<file path="src/rtl/adc_seq_pkg.sv">
// rtl/adc_seq_pkg.sv - shared constants, state encoding and channel helpers for adc_seq_ctrl
package adc_seq_pkg;

    localparam int NUM_CHAN    = 8;
    localparam int FRAME_BITS  = 16;
    localparam int DATA_W      = 12;
    localparam int CHAN_W      = 3;
    localparam int HOLD_TICKS  = 2;
    localparam int TIMEOUT_CYC = 1024;

    // Frame bit positions of the channel address (MSB first) and of the result field
    localparam int ADDR_MSB = 2;
    localparam int ADDR_LSB = 4;
    localparam int DATA_LSB = 4;
    localparam int DATA_MSB = 15;

    typedef enum logic [1:0] {
        ST_IDLE  = 2'd0,
        ST_ARM   = 2'd1,
        ST_SHIFT = 2'd2,
        ST_HOLD  = 2'd3
    } seq_state_t;

    function automatic logic [CHAN_W-1:0] lowest_chan(input logic [NUM_CHAN-1:0] mask);
        logic [CHAN_W-1:0] ch;
        ch = '0;
        for (int i = NUM_CHAN - 1; i >= 0; i--)
            if (mask[i]) ch = CHAN_W'(i);
        return ch;
    endfunction

    // {found, channel}: lowest enabled channel strictly above cur
    function automatic logic [CHAN_W:0] next_chan(input logic [NUM_CHAN-1:0] mask,
                                                  input logic [CHAN_W-1:0]   cur);
        logic [CHAN_W:0] r;
        r = '0;
        for (int i = NUM_CHAN - 1; i >= 0; i--)
            if (mask[i] && i > int'(cur)) r = {1'b1, CHAN_W'(i)};
        return r;
    endfunction

    function automatic logic frame_din(input logic [CHAN_W-1:0] addr, input int bit_idx);
        logic bit_val;
        bit_val = 1'b0;
        for (int i = 0; i < CHAN_W; i++)
            if (bit_idx == ADDR_LSB - i) bit_val = addr[i];
        return bit_val;
    endfunction

endpackage

</file>
<file path="src/rtl/adc_seq_edge_sync.sv">
// rtl/adc_seq_edge_sync.sv - div_clk synchroniser with registered rise/fall strobes
module adc_seq_edge_sync (
    input  logic clk_in,
    input  logic reset,
    input  logic div_clk,
    output logic div_lvl,
    output logic rise,
    output logic fall
);

    logic sync_1, sync_2, last;

    always_ff @(posedge clk_in or posedge reset) begin
        if (reset) begin
            sync_1 <= 1'b0;
            sync_2 <= 1'b0;
            last   <= 1'b0;
            rise   <= 1'b0;
            fall   <= 1'b0;
        end else begin
            sync_1 <= div_clk;
            sync_2 <= sync_1;
            last   <= sync_2;
            rise   <= sync_2 & ~last;
            fall   <= ~sync_2 & last;
        end
    end

    assign div_lvl = sync_2;

endmodule

</file>
<file path="src/rtl/adc_seq_ctrl.sv">
// rtl/adc_seq_ctrl.sv - 8-channel serial ADC sweep sequencer; ADC_SEQ_STALL_TIMEOUT_EN adds a stall watchdog
module adc_seq_ctrl
    import adc_seq_pkg::*;
(
    input  logic                clk_in,
    input  logic                reset,
    input  logic                start,
    input  logic                continuous,
    input  logic [NUM_CHAN-1:0] chan_mask,
    input  logic [1:0]          freq_sel,
    input  logic                div_clk,
    output logic                div_enable,
    output logic                div_freq_a,
    output logic                div_freq_b,
    output logic                adc_cs_n,
    output logic                adc_sclk,
    output logic                adc_din,
    input  logic                adc_dout,
    output logic [DATA_W-1:0]   sample_data,
    output logic [CHAN_W-1:0]   sample_chan,
    output logic                sample_valid,
    output logic                busy,
    output logic                err
);

    localparam int CNT_W  = $clog2(FRAME_BITS);
    localparam int HOLD_W = $clog2(HOLD_TICKS + 1);
    localparam logic [CNT_W-1:0]  LAST_BIT  = CNT_W'(FRAME_BITS - 1);
    localparam logic [HOLD_W-1:0] LAST_HOLD = HOLD_W'(HOLD_TICKS - 1);

    seq_state_t          state_q, state_d;
    logic [NUM_CHAN-1:0] mask_q;
    logic [1:0]          freq_q;
    logic [CHAN_W-1:0]   addr_q, rpt_q, nxt_chan;
    logic                dummy_q, last_q, nxt_found;
    logic [CNT_W-1:0]    bit_cnt;
    logic [HOLD_W-1:0]   hold_cnt;
    logic [DATA_W-2:0]   shreg;
    logic                div_lvl, rise, fall, timeout;
    logic                accept, relatch, err_set, frame_end, hold_done;

    adc_seq_edge_sync u_edge_sync (
        .clk_in  (clk_in),
        .reset   (reset),
        .div_clk (div_clk),
        .div_lvl (div_lvl),
        .rise    (rise),
        .fall    (fall)
    );

    assign {nxt_found, nxt_chan} = next_chan(mask_q, addr_q);
    assign {div_freq_a, div_freq_b} = freq_q;

`ifdef ADC_SEQ_STALL_TIMEOUT_EN
    localparam int WD_W = $clog2(TIMEOUT_CYC + 1);
    logic [WD_W-1:0] wd_cnt;

    always_ff @(posedge clk_in or posedge reset) begin
        if (reset)
            wd_cnt <= '0;
        else if (state_q == ST_IDLE || rise || fall)
            wd_cnt <= '0;
        else
            wd_cnt <= wd_cnt + 1'b1;
    end

    assign timeout = (wd_cnt == WD_W'(TIMEOUT_CYC));
`else
    assign timeout = 1'b0;
`endif

    always_ff @(posedge clk_in or posedge reset) begin
        if (reset) state_q <= ST_IDLE;
        else       state_q <= state_d;
    end

    always_comb begin
        state_d    = state_q;
        accept     = 1'b0;
        relatch    = 1'b0;
        err_set    = 1'b0;
        frame_end  = 1'b0;
        hold_done  = 1'b0;
        div_enable = 1'b1;
        busy       = 1'b1;
        adc_cs_n   = 1'b1;
        adc_sclk   = 1'b1;
        case (state_q)
            ST_IDLE: begin
                div_enable = 1'b0;
                busy       = 1'b0;
                if (start) begin
                    if (chan_mask != '0) begin
                        accept  = 1'b1;
                        state_d = ST_ARM;
                    end else begin
                        err_set = 1'b1;
                    end
                end
            end
            ST_ARM: begin
                if (fall) state_d = ST_SHIFT;
            end
            ST_SHIFT: begin
                adc_cs_n = 1'b0;
                adc_sclk = div_lvl;
                if (rise && bit_cnt == LAST_BIT) begin
                    frame_end = 1'b1;
                    state_d   = ST_HOLD;
                end
            end
            ST_HOLD: begin
                if (rise && hold_cnt == LAST_HOLD) begin
                    hold_done = 1'b1;
                    if (!last_q) begin
                        state_d = ST_SHIFT;
                    end else if (continuous) begin
                        relatch = 1'b1;
                        if (chan_mask != '0) begin
                            state_d = ST_SHIFT;
                        end else begin
                            err_set = 1'b1;
                            state_d = ST_IDLE;
                        end
                    end else begin
                        state_d = ST_IDLE;
                    end
                end
            end
            default: state_d = ST_IDLE;
        endcase
        if (timeout) begin
            err_set = 1'b1;
            state_d = ST_IDLE;
        end
    end

    always_ff @(posedge clk_in or posedge reset) begin
        if (reset) begin
            mask_q       <= '0;
            freq_q       <= '0;
            addr_q       <= '0;
            rpt_q        <= '0;
            dummy_q      <= 1'b0;
            last_q       <= 1'b0;
            bit_cnt      <= '0;
            hold_cnt     <= '0;
            shreg        <= '0;
            adc_din      <= 1'b0;
            sample_data  <= '0;
            sample_chan  <= '0;
            sample_valid <= 1'b0;
            err          <= 1'b0;
        end else begin
            sample_valid <= 1'b0;
            if (state_q == ST_IDLE)
                freq_q <= freq_sel;

            if (err_set)
                err <= 1'b1;
            else if (accept)
                err <= 1'b0;

            // Every sweep opens with a dummy frame addressing the lowest enabled channel
            if (accept || relatch) begin
                mask_q  <= chan_mask;
                addr_q  <= lowest_chan(chan_mask);
                dummy_q <= 1'b1;
                last_q  <= 1'b0;
            end else if (hold_done && !last_q) begin
                rpt_q   <= addr_q;
                dummy_q <= 1'b0;
                addr_q  <= nxt_found ? nxt_chan : lowest_chan(mask_q);
                last_q  <= !nxt_found;
            end

            if (state_q == ST_SHIFT) begin
                if (rise) begin
                    bit_cnt <= (bit_cnt == LAST_BIT) ? '0 : bit_cnt + 1'b1;
                    shreg   <= {shreg[DATA_W-3:0], adc_dout};
                end
                if (fall)
                    adc_din <= frame_din(addr_q, int'(bit_cnt));
            end else begin
                bit_cnt <= '0;
                adc_din <= 1'b0;
            end

            if (state_q == ST_HOLD) begin
                if (rise)
                    hold_cnt <= hold_done ? '0 : hold_cnt + 1'b1;
            end else begin
                hold_cnt <= '0;
            end

            if (frame_end && !dummy_q) begin
                sample_valid <= 1'b1;
                sample_chan  <= rpt_q;
                sample_data  <= {shreg, adc_dout};
            end
        end
    end

endmodule

</file>
<file path="config.mk">
export PLATFORM = ihp-sg13g2
export DESIGN_NAME = adc_seq_ctrl
export DESIGN_NICKNAME = d
export VERILOG_FILES = /design/src/rtl/adc_seq_pkg.sv /design/src/rtl/adc_seq_edge_sync.sv /design/src/rtl/adc_seq_ctrl.sv
export SDC_FILE = /design/constraint.sdc
export NUM_CORES = 1
export LEC_CHECK = 0
export BUFFER_PORTS_ARGS = -buffer_cell sg13g2_buf_2
export CAP_MARGIN = 30
export CORE_UTILIZATION = 55
export DETAILED_ROUTE_END_ITERATION = 8
export GPL_TIMING_DRIVEN = 0
export MAX_ROUTING_LAYER = Metal4
export PLACE_DENSITY = 0.81
export SLEW_MARGIN = 20
export SYNTH_ARGS = -nofsm -noshare
export SYNTH_HDL_FRONTEND = slang
export SYNTH_HIERARCHICAL = 1
export SYNTH_SLANG_ARGS = --single-unit
</file>
<file path="constraint.sdc">
create_clock -name clk_in -period 3.25 [get_ports clk_in]
set_input_delay 0.1625 -clock clk_in [delete_from_list [all_inputs] [get_ports clk_in]]
set_output_delay 0.1625 -clock clk_in [all_outputs]
set_load 0.03 [all_outputs]
</file>
=== Word-level counts from Yosys, hierarchy flattened ===
Cells that the tools add are included.

* Magnitude comparators: 7
* Multiplexer cells: 73
* Reductions and logical operators: 22
* Eq/ne operators: 16
* Bitwise logic cells: 5
* $add $sub $neg: 2

{| class="wikitable"
|+ Operator list
! cell !! number
|-
| 3-bit 2-to-1 mux || 19
|-
| 4-bit 2-to-1 mux || 10
|-
| 1-bit 2-to-1 mux || 31
|-
| 2-bit 2-to-1 mux || 11
|-
| 3-bit greater-than comparator, first input constant || 4
|-
| 1-bit logical AND || 11
|-
| 4-bit by 3-bit equality test with 1-bit output, second input constant || 2
|-
| 4-bit equality test, second input constant || 2
|-
| 2-bit by 1-bit inequality test with 1-bit output, second input constant || 4
|-
| 2-bit inequality test, second input constant || 4
|-
| 2-bit case mux with 4 select lines || 1
|-
| 8-bit nonzero test || 1
|-
| 2-bit by 3-bit greater-than comparator with 1-bit output, first input constant || 2
|-
| 5-bit AND reduction || 1
|-
| 4-bit by 1-bit adder with 4-bit output, second input constant || 1
|-
| 2-bit by 1-bit equality test with 1-bit output, second input constant || 2
|-
| 2-bit equality test, second input constant || 2
|-
| 2-bit AND reduction || 2
|-
| 2-bit nonzero test || 2
|-
| 1-bit by 3-bit greater-than comparator with 1-bit output, first input constant || 1
|-
| 1-bit logical NOT || 3
|-
| 1-bit NOT || 3
|-
| 2-bit by 1-bit adder with 2-bit output, second input constant || 1
|-
| 1-bit bitwise AND || 2
|-
| other kinds (3) || 3
|}

* Output and inout bits: 24
* Register bits: 60
* Word-level logic and storage cells: 145

=== Depth between registers and ports, before layout ===
Gate-level depths: netlist of the first run.

* Word-level depth: 12
* Mapped depth: 7

=== Cells and area by module ===
Netlist of the first run, hierarchy kept.

{| class="wikitable"
|+ By module, submodules not included
! module !! area an instance (um2) !! instances !! sequential area each (um2) !! cells an instance
|-
| adc_seq_ctrl || 4795.4 || 1 || 2694.4 || 238
|-
| adc_seq_edge_sync || 268.5 || 1 || 244.9 || 8
|}

=== Least setup slack after synthesis of the first run ===
OpenSTA, ideal clock, no wires.

* Path kind: register to register
* From: register state_q[1]
* To: register sample_chan[0]
* Required time: 3.128 ns
* Arrival: 1.016 ns
* Clock period less this slack: 1.139 ns
* Setup time: 0.122 ns
* Cell stages (with the launch flop): 6
* Slack: 2.111 ns
* Cell sequence: dfrbpq_1 -> nor2b_2 -> nand2_2 -> nor3_2 -> buf_8 -> mux2_1

* Cells in the longest elaborated chain, start to end: 3

{| class="wikitable"
|+ RTL lines
! item !! RTL line !! text
|-
| start, declared || adc_seq_ctrl.sv:31 || <nowiki>seq_state_t state_q, state_d;</nowiki>
|-
| start signal, assigned || adc_seq_ctrl.sv:74 || <nowiki>else state_q <= state_d;</nowiki>
|-
| 2-bit equality test || adc_seq_ctrl.sv:88 || <nowiki>case (state_q)</nowiki>
|-
| 1-bit 2-to-1 mux || adc_seq_ctrl.sv:88 ||
|-
| 1-bit logical AND || adc_seq_ctrl.sv:196 || <nowiki>if (frame_end && !dummy_q) begin</nowiki>
|-
| end signal, assigned || adc_seq_ctrl.sv:198 || <nowiki>sample_chan <= rpt_q;</nowiki>
|-
| end, declared || adc_seq_ctrl.sv:20 || <nowiki>output logic [CHAN_W-1:0] sample_chan,</nowiki>
|}

No other way between the ends.
A chain may end at the register's enable or synchronous reset.

=== Worst setup path in the final report of the first run ===
* From: register state_q[1]
* To: register sample_data[11]

* Cells in the longest elaborated chain, start to end: 3

{| class="wikitable"
|+ RTL lines
! item !! RTL line !! text
|-
| 2-bit equality test || adc_seq_ctrl.sv:88 ||
|-
| 1-bit 2-to-1 mux || adc_seq_ctrl.sv:88 ||
|-
| 1-bit logical AND || adc_seq_ctrl.sv:196 ||
|-
| end signal, assigned || adc_seq_ctrl.sv:199 || <nowiki>sample_data <= {shreg, adc_dout};</nowiki>
|-
| end, declared || adc_seq_ctrl.sv:19 || <nowiki>output logic [DATA_W-1:0] sample_data,</nowiki>
|}

No other way between the ends.

==> results of run 1 <==
[flip-flops by register name, summed over array words and instances (netlist names), 2 cells and up]
register     cells
state_q          2
mask_q           8
sample_data     12
hold_cnt         2
bit_cnt          4
sample_chan      3
shreg           11
addr_q           3
freq_q           2
rpt_q            3
[final cells by class]
| type | instances | area [sq um] |
|---|---|---|
| fillers | 412 | 3080 |
| plain buffers | 9 | 102 |
| flip-flops and latches | 60 | 2940 |
| clock buffers | 17 | 392 |
| repair buffers | 54 | 472 |
| clock inverters | 4 | 21.8 |
| multi-input cells | 166 | 1960 |
| inverters | 11 | 59.9 |
[layer usage]
layer	wire, um	part of all wire	GRT usage	vias up
Metal5	0	0	-	-
Metal4	153	0.020	0.00193	0
Metal3	3520	0.45	0.107	32
Metal2	4140	0.53	0.167	869
Metal1	-	-	-	1059
[synth_stat cells]
| library cell | instances |
|---|---|
| dfrbpq_1 | 60 |
| mux2_1 | 38 |
| nor2_1 | 16 |
| o21ai_1 | 16 |
| nand2_1 | 12 |
| inv_1 | 11 |
| a21oi_1 | 10 |
| nor2b_1 | 9 |
| nand2b_1 | 8 |
| nand3_1 | 7 |
| or2_1 | 7 |
| a21o_1 | 6 |
| a221oi_1 | 5 |
| buf_1 | 5 |
| nand3b_1 | 4 |
| nor3_1 | 4 |
| nor4_1 | 3 |
| xnor2_1 | 3 |
| a22oi_1 | 2 |
| and2_1 | 2 |
| and4_1 | 2 |
| buf_2 | 2 |
| buf_8 | 2 |
| nand2_2 | 2 |
| nand4_1 | 2 |
| nor4_2 | 2 |
| xor2_1 | 2 |
| a21oi_2 | 1 |
| nor2b_2 | 1 |
| nor3_2 | 1 |
| or3_1 | 1 |
[worst register-to-register path, stage by stage, from the launching register on]
cell      delay (ns)
dfrbpq_1        0.25
nor2b_2         0.19
nand2_2         0.12
nor3_2          0.29
buf_8           0.15
buf_1           0.21
mux2_1          0.21
[path summary, 6_finish.rpt]
kind,start,endpoint,slack (ns),cells after the start
max in group asynchronous,reset,shreg[7],2.45,5
max,state_q[1],sample_data[11],1.70,6
min in group asynchronous,reset,u_edge_sync/fall,0.14,2
min reg2reg,u_edge_sync/sync_1,u_edge_sync/div_lvl,0.20,0
max reg2reg,state_q[1],sample_data[11],1.70,6
min,chan_mask[3],mask_q[3],0.02,3
[kinds of logic after synthesis]
logic type | Yosys count
XOR/XNOR | 5
buffers and inverters | 20
AND/OR/NAND/NOR | 83
flip-flops | 60
AO/OA/AOI/OAI | 40
multiplexers | 38
[timing repair]
action,in CTS,in global routing
gates resized for setup,0,0
endpoints found under the hold margin,1,0
hold buffers,1,0
endpoints found under the setup margin,0,0
[metrics by stage]
step           cell area (sq um)  hold WS [ns]  utilization
6_report                    5950        0.0238        0.659
5_1_grt                     5950        0.0151        0.659
4_1_cts                     5950       0.00302        0.659
3_5_place_dp                5520         0.188        0.611
3_3_place_gp                5420         0.185        0.600
2_1_floorplan               5060         0.184            -
[power groups by stage]
stage	Combinational [mW]	Clock, mW	Sequential, mW
after floorplan	0.352	0	1.33
after global placement	0.442	0	1.35
after detailed placement	0.460	0	1.36
after CTS	0.464	0.589	1.35
after global routing	0.517	0.616	1.37
final	0.464	0.577	1.35
==> flow_summary.toml, run 1 <==
[outcome]
outcome = "finished, violations left"
violations = "max-fanout violations"

[place]
pre_cts_ws_ns = 1.72
place_inst = 299
gp_congestion = 0.624
io_buffers = 39
dp_hpwl_mm = 5.86

[setup_path]
crit_family = "simple AND/OR/NAND/NOR gates"
max_stage_delay_ns = 0.29
crit_path_top_delay_cell = "nor3_2"
critPathCaptureType = "flop"
crit_arrival_ns = 1.76
critPathKind = "flop to flop"
cp-start-kind = "flop"
cp_cell_sequence = "nor2b_2, nand2_2, nor3_2, buf_8, buf_1, mux2_1"
required_ns = 3.46
critPathBufInv = 2
crit_path_max_fanout = 8

[yosys]
yosys.area_share.simple = 0.154
netlist_area_sq_mm = 0.00506
yosysWarnings = 4
synth_compound_area_frac = 0.0831
avgSynthCellArea_sq_um = 20.6
synth_seq_cells = 60
syn_nets = 262
synthMuxAreaShare = 0.136
synth_comb_area_leader = "simple AND/OR/NAND/NOR gates"
synth-xor-area-share = 0.0143
synth_top_area_share = 0.580
yosysTopAreaCell = "dfrbpq_1"
ys_seq_area_frac = 0.580
ys_types = 31
synth_area_leaders = "dfrbpq_1, mux2_1, o21ai_1"
syn_inst = 246

[global_route]
overflow = 0
grt_pass1_vias = 2063
track_usage = 0.0936
antenna_found_initial = 0
grt_first_pass_wirelength_mm = 12.8
grt_max_degree = 17

[timing]
clock.fmax_ghz = 0.646
min_period_ns = 1.55
post-route-period-util = 0.476
tns_ns = 0
layout_setup_ws_ns = 1.70
tightestPinTransition_ns = 0.395
report.final.hold_viol_count = 0
relSlewSlack = 0.843
report.final.slew_viol_count = 0
fin_skew_ns = 0.00797
setup_viol = 0
rsz0062_at_grt = "false"
drv_fanout = 1

[layout]
syn2layout_area_growth_pct = 17.5
stdcell_count = 321
layout_common_cells = "dfrbpq_1, buf_2, mux2_1"
nets = 335
layout_commonest_cell = "dfrbpq_1"
num_antenna_cells = 0
drive_gt1_frac = 0.209

[pwr]
netSwitchingFraction = 0.226
ir_worst_vdd_mv = 4.23
share_seq_of_total_power = 0.564
pwr-share-clk = 0.242
combPwrFrac = 0.194
p_int_mw = 1.85
p_total_mw = 2.39
leakagePower_nw = 235
power_density_mw_per_mm2 = 401
power.net_switching_mw = 0.540

[die]
tap-cell-count = 0
die_h_um = 131
io-pin-count = 40
core_area_sq_mm = 0.00903
die_w_um = 131
std_cell_rows = 25
initial_utilization = 0.561
dieArea_sq_mm = 0.0171

[cts]
clkTransAtPathRegs_ns = 0.03
cts_tree = "built"
insertion_delay_ns = 0.33
cts-root-buf = "buf_4"
cts_max_path_buffers = 2
cts_sinks = 60
numCtsBuffers = 17
htreeDepth = 4
postCtsSetupBuffers = 0

[route]
drt-total-wl_mm = 7.82
post_drt_wl_per_cell_um = 24.3
drtPass1Iterations = 4
drtIter0Drc = 179
vias = 1960
antenna_left = 0
drc = 0
vias_per_cell = 6.11

[worst_hold_path]
hold_path_class = "input pin to flop"

[flow_run]
drv_cap = 0
(Power assumes the default switching activity.)
==> inputs of run 2 (changes only) <==
--- a/config.mk
+++ b/config.mk
@@ -7,11 +7,11 @@
 export LEC_CHECK = 0
 export BUFFER_PORTS_ARGS = -buffer_cell sg13g2_buf_2
 export CAP_MARGIN = 30
-export CORE_UTILIZATION = 55
+export CORE_UTILIZATION = 51
 export DETAILED_ROUTE_END_ITERATION = 8
 export GPL_TIMING_DRIVEN = 0
 export MAX_ROUTING_LAYER = Metal4
-export PLACE_DENSITY = 0.81
+export PLACE_DENSITY = 0.79
 export SLEW_MARGIN = 20
 export SYNTH_ARGS = -nofsm -noshare
 export SYNTH_HDL_FRONTEND = slang
==> constraint.sdc (replaced) <==
create_clock -name clk_in -period 1.4 [get_ports clk_in]
set_input_delay 0.07 -clock clk_in [delete_from_list [all_inputs] [get_ports clk_in]]
set_output_delay 0.07 -clock clk_in [all_outputs]
set_load 0.03 [all_outputs]
==> flow_summary.toml, run 2 (synthesis gave the netlist of run 1 again) <==
[layout]
num_antenna_cells = 0
stdcell_count = 339
largest_reg_flops = 12
nets = 353
layout_common_cells = "dfrbpq_1, buf_2, mux2_1"
syn2layout_area_growth_pct = 22.4
drive_gt1_frac = 0.206
regMostFlops = "sample_data"
top_regs = "sample_data x12, shreg x11, mask_q x8"
fillerInstances = 432
layout_commonest_cell = "dfrbpq_1"

[timing]
fin_skew_ns = 0.00421
report.final.hold_viol_count = 0
clock.fmax_ghz = 0.728
drv_fanout = 1
post-route-period-util = 0.981
rsz0062_at_grt = "false"
relSlewSlack = 0.893
min_period_ns = 1.37
tns_ns = 0
report.final.slew_viol_count = 0
setup_viol = 0
whs_ns = 0.0427
tightestPinTransition_ns = 0.268

[setup_path]
crit_family = "buffers and inverters"
cp-start-kind = "input pin"
required_ns = 1.61
cp_cell_sequence = "dlygate4sd3_1, buf_2, nor4_1, nand2_1, a21oi_2, buf_1, mux2_1"
max_stage_delay_ns = 0.37
regToRegSetupSlack_ns = 0.10
crit_path_top_delay_cell = "dlygate4sd3_1"
crit_path_max_fanout = 8
critPathCaptureType = "flop"
critPathBufInv = 3
crit_arrival_ns = 1.58
critPathKind = "input pin to flop"

[pwr]
power_density_mw_per_mm2 = 905
p_total_mw = 5.61
leakagePower_nw = 246
ir_worst_vdd_mv = 5.18

[route]
antenna_left = 0
post_drt_wl_per_cell_um = 24.5
drtPass1Iterations = 4
drt-total-wl_mm = 8.30
vias = 2056
drc = 0
vias_per_cell = 6.06
drtIter0Drc = 130

[global_route]
track_usage = 0.0951
grt_use_metal3 = 0.107
overflow = 0
grt_max_degree = 17
grt_pass1_vias = 2243
grt_first_pass_wirelength_mm = 13.8
metal2_usage = 0.175
antenna_found_initial = 0
busiest_layer = "Metal2"
grt_util_metal4 = 0

[place]
place_inst = 301
io_buffers = 39
gp_congestion = 0.629
dp_hpwl_mm = 5.92

[outcome]
outcome = "finished, violations left"
violations = "max-fanout violations"

[cts]
cts-root-buf = "buf_4"
clkTransAtPathRegs_ns = 0.03
insertion_delay_ns = 0.33
numCtsBuffers = 17
cts_tree = "built"
cts_sinks = 60
htreeDepth = 4
cts_max_path_buffers = 2

[die]
io-pin-count = 40
tap-cell-count = 0
std_cell_rows = 25
initial_utilization = 0.539
die_h_um = 135
core_area_sq_mm = 0.00939
die_w_um = 135
dieArea_sq_mm = 0.0181

[worst_hold_path]
hold_path_class = "input pin to async pin"

[flow_run]
drv_cap = 0
[run 2: power by group]
group / total, mW / internal [mW] / switching (mW)
clock: 1.34 / 0.867 / 0.476
sequential: 3.13 / 2.88 / 0.252
combinational: 1.13 / 0.568 / 0.566
[run 2: path summary, 6_finish.rpt]
path                                         start                  end  cells after the start
worst min-delay path                         reset   u_edge_sync/sync_1                      2
max in group asynchronous                    reset            mask_q[2]                      5
min in group clk_in                     continuous              dummy_q                      5
worst max register to register          state_q[0]            mask_q[1]                      5
worst max-delay path                  chan_mask[4]            mask_q[1]                      7
worst min register to register  u_edge_sync/sync_1  u_edge_sync/div_lvl                      0
[run 2: metrics by stage]
stage                     area, sq um  worst slack (ns)  utilization
after CTS                        6170            0.0475        0.657
final                            6200            0.0273        0.660
after global placement           5420            -0.247        0.577
after global routing             6200           0.00105        0.660
after floorplan                  5060             0.159            -
after detailed placement         5530            -0.164        0.589
[run 2: routing by layer]
| layer | part of all wire | wire, um |
|---|---|---|
| Metal4 | 0.012 | 103 |
| Metal3 | 0.46 | 3780 |
| Metal2 | 0.53 | 4420 |
| Metal5 | 0 | 0 |
[run 2: final cells by class]
type,instances,area (sq um),area share
clock inverters,4,21.8,0.00351
repair buffers,72,715,0.115
plain buffers,9,102,0.0164
inverters,11,59.9,0.00966
flip-flops and latches,60,2940,0.474
multi-input cells,166,1970,0.317
clock buffers,17,392,0.0633
[run 2: worst reg2reg max path: stages, from the launching register on]
cell and delay, ns:
dfrbpq_1 0.27, nand2_1 0.18, nor4_2 0.28, a21oi_2 0.09, buf_1 0.19, mux2_1 0.18
[run 2: repair_timing]
action | 4_1_cts | 5_1_grt
hold endpoints to repair | 15 | 0
cloned | 0 | 0
setup buffers | 1 | 3
pin swaps | 1 | 2
hold buffers | 13 | 0
resized for setup | 0 | 3
endpoints found under the setup margin | 8 | 12
==> inputs of run 3 (changes only) <==
--- a/config.mk
+++ b/config.mk
@@ -5,6 +5,7 @@
 export SDC_FILE = /design/constraint.sdc
 export NUM_CORES = 1
 export LEC_CHECK = 0
+export ABC_AREA = 1
 export BUFFER_PORTS_ARGS = -buffer_cell sg13g2_buf_2
 export CAP_MARGIN = 30
 export CORE_UTILIZATION = 51
==> flow_summary.toml, run 3 <==
[cts]
insertion_delay_ns = 0.33
cts_max_path_buffers = 2
cts_tree = "built"
htreeDepth = 4
clkTransAtPathRegs_ns = 0.03
numCtsBuffers = 17
cts_sinks = 60
cts-root-buf = "buf_4"

[timing]
min_period_ns = 1.31
fin_skew_ns = 0.00347
tightestPinTransition_ns = 0.264
post-route-period-util = 0.933
report.final.slew_viol_count = 0
rsz0062_at_grt = "false"
clock.fmax_ghz = 0.766
drv_fanout = 1
layout_setup_ws_ns = 0.0941
relSlewSlack = 0.895
setup_viol = 0
report.final.hold_viol_count = 0

[yosys]
synth_area_leaders = "dfrbpq_1, nand2_1, o21ai_1"
synth_commonest_cells = "nand2_1, dfrbpq_1, inv_1, o21ai_1, nor2_1"
netlist_area_sq_mm = 0.00510
synthFlopType = "dfrbpq_1"
ys_seq_area_frac = 0.577
synth_seq_cells = 60
synth_top_area_share = 0.577
avgSynthCellArea_sq_um = 16.2
synth.most_common_cell = "nand2_1"
yosysTopAreaCell = "dfrbpq_1"
ys_types = 28
syn_nets = 330
yosysWarnings = 4
syn_inst = 314

[worst_hold_path]
hold_path_class = "input pin to async pin"

[layout]
num_antenna_cells = 0
largest_reg_flops = 12
syn2layout_area_growth_pct = 21.9
multi_input_area_sq_mm = 0.00181
layout_common_cells = "nand2_1, dfrbpq_1, buf_2"
nets = 418
drive_gt1_frac = 0.240
top_regs = "sample_data x12, shreg x11, mask_q x8"
fillerInstances = 484
regMostFlops = "sample_data"
regArea_sq_mm = 0.00294

[setup_path]
crit_arrival_ns = 1.51
critPathKind = "input pin to flop"
critPathCaptureType = "flop"
cp-start-kind = "input pin"
crit_path_max_fanout = 8
cp_common_cell = "buf_2"
cp_cell_sequence = "dlygate4sd3_1, buf_2, nor2_1, nand2_2, nor2_2, nor2b_2, nor2_2, buf_8, buf_2, buf_4, buf_2, nand2_1, o21ai_1"
required_ns = 1.60
crit_path_top_delay_cell = "dlygate4sd3_1"
max_stage_delay_ns = 0.36

[die]
die_h_um = 135
tap-cell-count = 0
dieArea_sq_mm = 0.0182
initial_utilization = 0.522
core_area_sq_mm = 0.00977
die_w_um = 135
std_cell_rows = 26
io-pin-count = 40

[place]
gp_congestion = 0.640
dp_hpwl_mm = 6.26
io_buffers = 39
pre_cts_ws_ns = -0.0854

[route]
drtIter0Drc = 100
drt-total-wl_mm = 8.48
dr_wl_metal3_mm = 3.70
drc = 0
vias_per_cell = 5.57
wl_metal2_mm = 4.64
post_drt_wl_per_cell_um = 21.0
wl_metal4_um = 139
vias = 2252
antenna_left = 0
drtPass1Iterations = 4

[pwr]
p_total_mw = 5.55
leakagePower_nw = 264
power_density_mw_per_mm2 = 893
ir_worst_vdd_mv = 8.12

[global_route]
grt_util_metal4 = 0.00208
grt_use_metal3 = 0.109
busiest_layer = "Metal2"
metal2_usage = 0.179
track_usage = 0.0976
grt_max_degree = 17
overflow = 0
grt_first_pass_wirelength_mm = 14.2
antenna_found_initial = 0
grt_pass1_vias = 2382

[outcome]
outcome = "finished, violations left"
violations = "max-fanout violations"

[flow_run]
drv_cap = 0
run 3: logic make-up after synthesis:
family	Yosys count	share of synthesized area
AOI/OAI and AO/OA	61	0.110
xor gates and xnor gates	1	0.00285
buffers and inverters	54	0.0715
DFF	60	0.577
muxes	6	0.0214
and+or+nand+nor	132	0.218
run 3: repair_timing:
action | 4_1_cts | 5_1_grt
resized for setup | 3 | 7
endpoints found under the hold margin | 14 | 0
hold buffers | 12 | 0
endpoints found under the setup margin | 17 | 18
setup buffers | 1 | 0
run 3: worst max-delay path: cells and delay by family:
family	cells	cell delay, ns
AND/OR/NAND/NOR	6	0.49
buffers and inverters	6	0.89
AO/OA/AOI/OAI	1	0.04
run 3: layout make-up:
type | instances | share of cell area
repair buffers | 69 | 0.111
clock buffers | 17 | 0.0630
inverters | 46 | 0.0417
multi-input cells | 200 | 0.290
plain buffers | 8 | 0.0172
clock inverters | 4 | 0.00350
flip-flops and latches | 60 | 0.473
run 3: per-stage QoR:
stage | util | cell area, sq um | std cells | hold WS [ns] | TNS (ns)
floorplan | - | 5100 | 314 | 0.102 | 0
global placement | 0.558 | 5450 | 353 | 0.161 | -12.26
detailed placement | 0.571 | 5580 | 370 | 0.162 | -0.677
CTS | 0.635 | 6200 | 404 | 0.0344 | 0
global route | 0.637 | 6220 | 404 | 0.0230 | 0
finish | 0.637 | 6220 | 404 | 0.0432 | 0
run 3: path summary, 6_finish.rpt:
path	from	to	slack, ns	cells past startpoint
min in group clk_in	continuous	state_q[1]	0.05	5
setup reg to reg	bit_cnt[1]	sample_data[3]	0.12	10
max in group asynchronous	reset	sample_data[4]	0.83	5
hold reg to reg	u_edge_sync/sync_1	u_edge_sync/div_lvl	0.19	0
hold / removal	reset	u_edge_sync/last	0.04	2
setup / recovery	chan_mask[7]	mask_q[1]	0.09	13
run 3: layer usage:
metal   vias to the layer above  share of wire
Metal5                        -              0
Metal4                        0          0.016
Metal3                       28           0.44
Metal2                      996           0.55
Metal1                     1228              -
run 3: power breakdown:
group          switching (mW)  internal, mW
clock network           0.485         0.867
logic                   0.646         0.472
registers               0.204          2.88
total                    1.33          4.22
